--- config.mk ---
export PLATFORM = ihp-sg13g2
export DESIGN_NAME = rr_grant_arbiter
export DESIGN_NICKNAME = d
export VERILOG_FILES = /design/src/rtl/rr_grant_arbiter.sv
export SDC_FILE = /design/constraint.sdc
export NUM_CORES = 1
export LEC_CHECK = 0
export ABC_CLOCK_PERIOD_IN_PS = 1600
export BUFFER_PORTS_ARGS = -buffer_cell sg13g2_buf_2
export CORE_AREA = 20 20 83 86
export CTS_BUF_LIST = sg13g2_buf_4 sg13g2_buf_8
export CTS_CLUSTER_SIZE = 6
export DETAILED_ROUTE_END_ITERATION = 10
export DIE_AREA = 0 0 103 106
export PLACE_DENSITY = 0.45
export RECOVER_POWER = 25
export SETUP_SLACK_MARGIN = 0.2
export SLEW_MARGIN = 5
export SYNTH_ARGS = -nofsm -noshare
export SYNTH_HDL_FRONTEND = slang
export SYNTH_SLANG_ARGS = --single-unit
--- constraint.sdc ---
create_clock -name clk -period 1.6 [get_ports clk]
set_clock_uncertainty 0.15 [all_clocks]
set_input_delay 0 -clock clk [delete_from_list [all_inputs] [get_ports clk]]
set_output_delay 0 -clock clk [all_outputs]
set_load 0.01 [all_outputs]
--- src/rtl/rr_grant_arbiter.sv ---
// Purpose: round-robin arbiter that grants one of NUM_REQ requesters a shared decoder/mux resource (index + one-hot).
// Latency: request to grant is 1 cycle; holder drop to grant removal (or zero-bubble handover) is 1 cycle.
// Backpressure: the holder keeps the grant while its req stays high; enable low only blocks new grants.
// Optional build macro ARB_HOLD_LIMIT_EN caps a contiguous hold at MAX_HOLD cycles by forcing a release.
module rr_grant_arbiter #(
    parameter int NUM_REQ  = 4,
    parameter int IDX_W    = 2,
    parameter int MAX_HOLD = 8
) (
    input  logic               clk,
    input  logic               reset,
    input  logic               enable,
    input  logic [NUM_REQ-1:0] req,
    output logic [NUM_REQ-1:0] gnt,
    output logic [IDX_W-1:0]   gnt_idx,
    output logic               gnt_valid
);

    typedef enum logic {
        IDLE = 1'b0,
        BUSY = 1'b1
    } state_t;

`ifdef ARB_HOLD_LIMIT_EN
    localparam bit HOLD_LIMIT_ON = 1'b1;
`else
    localparam bit HOLD_LIMIT_ON = 1'b0;
`endif

    // hold_cnt is zero in the first grant cycle, so MAX_HOLD-1 marks the last allowed cycle
    localparam logic [7:0] HOLD_LAST = 8'(MAX_HOLD - 1);

    state_t           state;
    logic [IDX_W-1:0] ptr;
    logic [7:0]       hold_cnt;

    logic [IDX_W-1:0] rel_ptr;
    logic             holder_req;
    logic             force_rel;
    logic             release_now;
    logic [IDX_W:0]   pick_idle;
    logic [IDX_W:0]   pick_rel;

    // First set request scanning start, start+1, ... with wrap; returns {found, index}.
    // Walking the offsets from high to low lets the smallest offset overwrite the result last.
    function automatic logic [IDX_W:0] rr_pick(input logic [NUM_REQ-1:0] r,
                                               input logic [IDX_W-1:0]   start);
        logic [IDX_W:0] res;
        int unsigned    pos;
        res = '0;
        for (int k = NUM_REQ - 1; k >= 0; k--) begin
            pos = (int'(start) + k) % NUM_REQ;
            if (r[pos]) begin
                res = {1'b1, IDX_W'(pos)};
            end
        end
        return res;
    endfunction

    // Release bookkeeping and the two candidate searches (fresh start vs. handover)
    always_comb begin
        rel_ptr     = (gnt_idx == IDX_W'(NUM_REQ - 1)) ? '0 : gnt_idx + 1'b1;
        holder_req  = req[gnt_idx];
        force_rel   = HOLD_LIMIT_ON && holder_req && (hold_cnt == HOLD_LAST);
        release_now = !holder_req || force_rel;
        pick_idle   = rr_pick(req, ptr);
        pick_rel    = rr_pick(req, rel_ptr);
    end

    // Arbitration FSM: grant from IDLE, hold or hand over in BUSY
    always_ff @(posedge clk) begin
        if (reset) begin
            state     <= IDLE;
            ptr       <= '0;
            hold_cnt  <= '0;
            gnt_idx   <= '0;
            gnt_valid <= 1'b0;
        end else begin
            case (state)
                IDLE: begin
                    if (enable && pick_idle[IDX_W]) begin
                        gnt_idx   <= pick_idle[IDX_W-1:0];
                        gnt_valid <= 1'b1;
                        hold_cnt  <= '0;
                        state     <= BUSY;
                    end
                end
                BUSY: begin
                    if (release_now) begin
                        ptr <= rel_ptr;
                        if (enable && pick_rel[IDX_W]) begin
                            // zero-bubble handover; may re-grant the same holder on a forced release
                            gnt_idx  <= pick_rel[IDX_W-1:0];
                            hold_cnt <= '0;
                        end else begin
                            gnt_valid <= 1'b0;
                            state     <= IDLE;
                        end
                    end else if (hold_cnt != 8'hFF) begin
                        hold_cnt <= hold_cnt + 8'd1;
                    end
                end
                default: begin
                    state     <= IDLE;
                    gnt_valid <= 1'b0;
                end
            endcase
        end
    end

    // One-hot decode of the registered index, qualified by the registered valid
    always_comb begin
        gnt = '0;
        if (gnt_valid) begin
            gnt[gnt_idx] = 1'b1;
        end
    end

endmodule

# Yosys cells after proc, flatten, opt, wreduce, memory -nomap -nowiden
# Index checks and enable logic that the tools add are counted.
word_totals:
  ff_bits: 6
  latch_bits: 0
  ram_bits: 0
  romBits: 0
  in_bits: 7
  output_inout_bits: 7
  wordCells: 88
  n_memories: 0
classes:
  add_sub_neg: 7
  n_mul: 0
  div: 0
  n_lt_le_gt_ge: 10
  n_eq_ne: 5
  shifts: 0
  muxes: 42
  bitwise_logic: 8
  n_reduce_logical: 12
op_table:
  columns: ["op", "n"]
  rows:
  - ["< comparator 32 x 3 -> 1 bit, second input constant", 6]
  - ["2-to-1 mux 3 bit", 8]
  - ["binary-select mux 1 bit (select 2 bit)", 9]
  - ["2-to-1 mux 1 bit", 16]
  - ["OR reduction 2 bit", 6]
  - ["< comparator 2 x 3 -> 1 bit, second input constant", 3]
  - ["adder 2 bit, second input constant", 4]
  - ["2-to-1 mux 2 bit", 4]
  - ["adder 2 x 1 -> 2 bit, second input constant", 3]
  - ["bitwise AND 1 bit, first input constant", 6]
  - ["inequality test 2 bit, second input constant", 3]
  - ["AND reduction 3 bit", 2]
  - ["2-to-1 mux 4 bit", 1]
  - ["case mux 1 bit (2 select lines)", 2]
  - ["case mux 2 bit (2 select lines)", 1]
  - ["logical AND 1 bit", 3]
  - ["demux 1 bit (select 2 bit)", 1]
  - ["== test 2 bit, second input constant", 1]
  - ["greater-or-equal comparator 2 x 1 -> 1 bit, second input constant", 1]
  - ["inequality test 2 x 1 -> 1 bit, second input constant", 1]
  - ["inverter 1 bit", 2]
  - ["AND reduction 2 bit", 1]

# Depth between registers and ports, before layout
depth:
  word_depth: 15
  depth_mapped: 6
  depth_no_buf: 5

# Least setup slack after synthesis
# OpenSTA, ideal clock, no wires.
synth_timing:
  path_type: "register to register"
  startpoint: "reg gnt_idx[0]"
  endpoint: "reg ptr[1]"
  setup_time_ps: 125
  t_arrival_ps: 808
  required_time_ps: 1325
  slack_ps: 517
  path_stages_with_launch: 6
  n_path_buf: 1
  period_less_slack_ps: 1083
  cell_sequence: "dfrbpq_1 > buf_8 > mux4_1 > nand2b_2 > nor2b_1 > nor3_2"
synth_via:
  elab_chain_len: 4
  elab_cells_between_ends: 7
  classes_between: "1 x add/sub; 1 x eq/ne; 3 x mux; 1 x bitwise; 1 x reduce/logical"
synth_lines:
  columns: ["element", "line", "rtl"]
  rows:
  - ["from (decl)", "15", "output logic [IDX_W-1:0] gnt_idx,"]
  - ["from (signal assigned)", "82", "gnt_idx <= pick_idle[IDX_W-1:0];"]
  - ["from (signal assigned)", "93", "gnt_idx <= pick_rel[IDX_W-1:0];"]
  - ["binary-select mux 1 bit (select 2 bit)", "63", "holder_req = req[gnt_idx];"]
  - ["2-to-1 mux 1 bit (implied by the code)", "63", null]
  - ["inverter 1 bit (no source line)", null, null]
  - ["AND reduction 2 bit (no source line)", null, null]
  - ["to (signal assigned)", "90", "ptr <= rel_ptr;"]
  - ["to (decl)", "34", "logic [IDX_W-1:0] ptr;"]
# Parallel ways exist; a longest one is shown, timed or not. The select of a mux whose other input is x is not followed.
# A chain may end at the register's enable or synchronous reset.

# Worst setup path after layout
# Ends and elaborated chain as after synthesis.

==> impl_results.md <==
- Tap cells: 0
- Resized cells post-CTS: 0
- Drt first pass iters: 4
- Avg WL per Cell: 20.77 um
- Die height: approximately 110 um
- Cell area after layout: 0.001201 mm2
- Seq/Total Area, Yosys: 28.42%
- Metal4 WL: 36 um
- CP max-delay cell: mux4_1
- Initial antenna violation count: 0
- CP Cell Sequence: mux4_1, nand2b_2, nor2b_1, nor3_2
- N_diodes: 0
- TritonCTS buffer count: 3
- Slew HR: between 90% and 100%
- Initial DRC count: 30
- Final Max Tran Viols: 0
- Clock root cell: buf_4
- Critical Path Source: gnt_idx[0]$_SDFFE_PP0P_
- GPL Wtd Cong: a little under 0.5
- Multi-input logic area: 606.0 um2
- Required time of the critical path: between 1000 and 1500 ps
- H-Tree Depth: 1
- # DRC: 0
- CP Capture Type: flip-flop
- Final ANT Viol Nets: 0
- Worst Setup Path Type: reg -> reg
- Routed WL: 2077 um
- DR vias/cell: 5.560
- Largest net degree at the start of global routing: 9
- Post-Syn Instances: 76
- Final setup TNS: 0 ps
- Mapped Area: 0.001034 mm2
- # fillers: 260
- Register area: 293.9 um2
- Final #Nets: around 110
- Fmax: between 800 and 900 MHz
- Worst setup SP type: flip-flop
- Worst Tran Pin Value: about 250 ps
- YS warnings: 1
- Hold Path Class: in -> reg
- Buf+Inv Stages, Crit Path: 0
- Initial Util: 27.40%
- P per Cell Area: 354.7 mW/mm2
- Core Area: 0.003774 mm2
- R2R Setup Slk: between 400 and 500 ps
- #FFs+latches synth: 6
- DP Wirelength: 1707 um
- Clock Sinks: 6
- Worst skew pair latency: 160 ps
- Crit-path max FO: 6
- Cell Area, Placed: 0.001130 mm2
- Synth unique cells: 22
- Final Hold Viols: 0
- Final setup viols: 0
- Max-fanout violation count: 0
- Syn_area_per_cell: 13.61 um2
- RSZ-0062 raised after global routing: no
- Fin crit share: a little under three quarters
- Top FF cell, synth: dfrbpq_1
- Std-Cell Rows: 16
- Die area: 0.01092 mm2
- Via count of the first global-routing pass: 588
- Crit path time final: 1135 ps
- Via Count: 556
- IO Count: 14
- Metal2 Wirelength: 1181 um
- Die width: 103 um
- Worst IR drop on VDD: ~2.2 mV
- WP data arrival: a little over 1000 ps
- Share of layout cells above drive strength 1: 15.00%
- Area grow syn2layout: 16.14%
- First-pass GRT wire length: 3542 um
- Clock Path Buffers: 2
- Port Buffers: 13
- Gr usage total: between 2 and 3%
- Metal3 WL: 859 um
- Global route total overflow: 0
- Delay-heaviest family, CP: simple AND/OR/NAND/NOR gates
- Reg-to-Reg Start: gnt_idx[0]$_SDFFE_PP0P_
- Util after Layout: 31.83%
- Max incr delay on CP: 280 ps
- CTS tree: done
- Cell leakage power: around 160 nW
- Hold_sp: req[3]
- CTS clock-pin slew for the worst setup and hold paths: 30 ps
- Status: finished, final reports clean
- Overall power: 0.4260 mW
- Max_cap viols: 0
==> cell usage after synthesis, types with 2 or more instances <==
cell      count  share of area, %
a21oi_1       9               7.9
a221oi_1      2               2.8
a22oi_1       2               2.1
and2_1        2               1.8
buf_8         4               9.1
dfrbpq_1      6                28
inv_1         6               3.2
mux2_1        3               5.3
nand2_1       6               4.2
nand2b_1      6               5.3
nor2_1        9               6.3
nor2b_1       4               3.5
nor4_1        2               2.1
o21ai_1       7               6.1
==> state kept, by name, indices dropped and copies added (netlist names) <==
name / count
gnt_idx: 2
state: 1
gnt_valid: 1
ptr: 2
==> per-stage QoR <==
step / setup WS (ps) / std cells / hold WS [ps]
after detailed placement: 471.7 / 95 / 21.12
final: 464.6 / 100 / 49.94
after CTS: 457.6 / 100 / 50.45
after floorplan: 516.7 / 81 / -97.28
after global placement: 482.3 / 95 / 21.48
after global routing: 338.1 / 100 / 79.80
==> final timing paths <==
path	end	cells past startpoint
hold reg to reg	gnt_valid$_SDFFE_PP0P_	2
setup / recovery	ptr[1]$_SDFFE_PP0P_	4
hold / removal	state$_SDFF_PP0_	4
setup reg to reg	ptr[1]$_SDFFE_PP0P_	4
==> worst min-delay path, delay by kind of cell <==
| kind | cells | cell delay, ps |
|---|---|---|
| AND/OR/NAND/NOR | 2 | 160 |
| buffers and inverters | 1 | 70 |
| AO/OA/AOI/OAI | 1 | 60 |
==> placed cells by master, fill, tap and decap left out, types with 2 or more instances in the layout <==
cell type      synthesis  layout
a21oi_1                9       9
a221oi_1               2       2
a22oi_1                2       2
and2_1                 2       2
buf_1                  0       8
buf_2                  0      10
buf_4                  0       3
dfrbpq_1               6       6
dlygate4sd3_1          0       2
inv_1                  6       6
mux2_1                 3       3
nand2_1                6       6
nand2b_1               6       6
nor2_1                 9       9
nor2b_1                4       4
nor4_1                 2       2
o21ai_1                7       7
tiehi                  1       6
==> repair_timing <==
item / in CTS / in global routing
endpoints found under the hold margin: 6 / 0
setup endpoints to repair: 0 / 0
hold buffers: 2 / 0
setup buffers: 0 / 0
==> kinds of logic after synthesis <==
group | count (synthesis) | share of synthesized area (%)
mux | 4 | 8.948
buf+inv | 10 | 12.28
flops | 6 | 28.42
xor+xnor | 1 | 1.404
other cells | 1 | 0.7018
compound gates | 21 | 20.17
simple gates | 33 | 28.07
==> where the power goes <==
part / total (mW) / switching (mW) / internal [mW]
Sequential: 0.232 / 0.0133 / 0.218
Combinational: 0.0915 / 0.0454 / 0.0461
Clock: 0.103 / 0.0346 / 0.0682
==> layer usage <==
layer | GRT usage, % | part of all wire [%] | vias to the layer above
Metal2 | 8.184 | 57 | 235
Metal4 | 0 | 1.7 | 0
Metal5 | 0 | 0 | -
Metal1 | - | - | 312
Metal3 | 4.115 | 41 | 9
==> cell type report <==
type	instances	share of cell area (%)
sequential	6	24.47
tie	6	3.625
timing repair buffer	20	15.11
clock buffer	3	3.625
multi-input combinational	59	50.45
inverter	6	2.719
No activity file was read; power rests on OpenSTA's default activity.
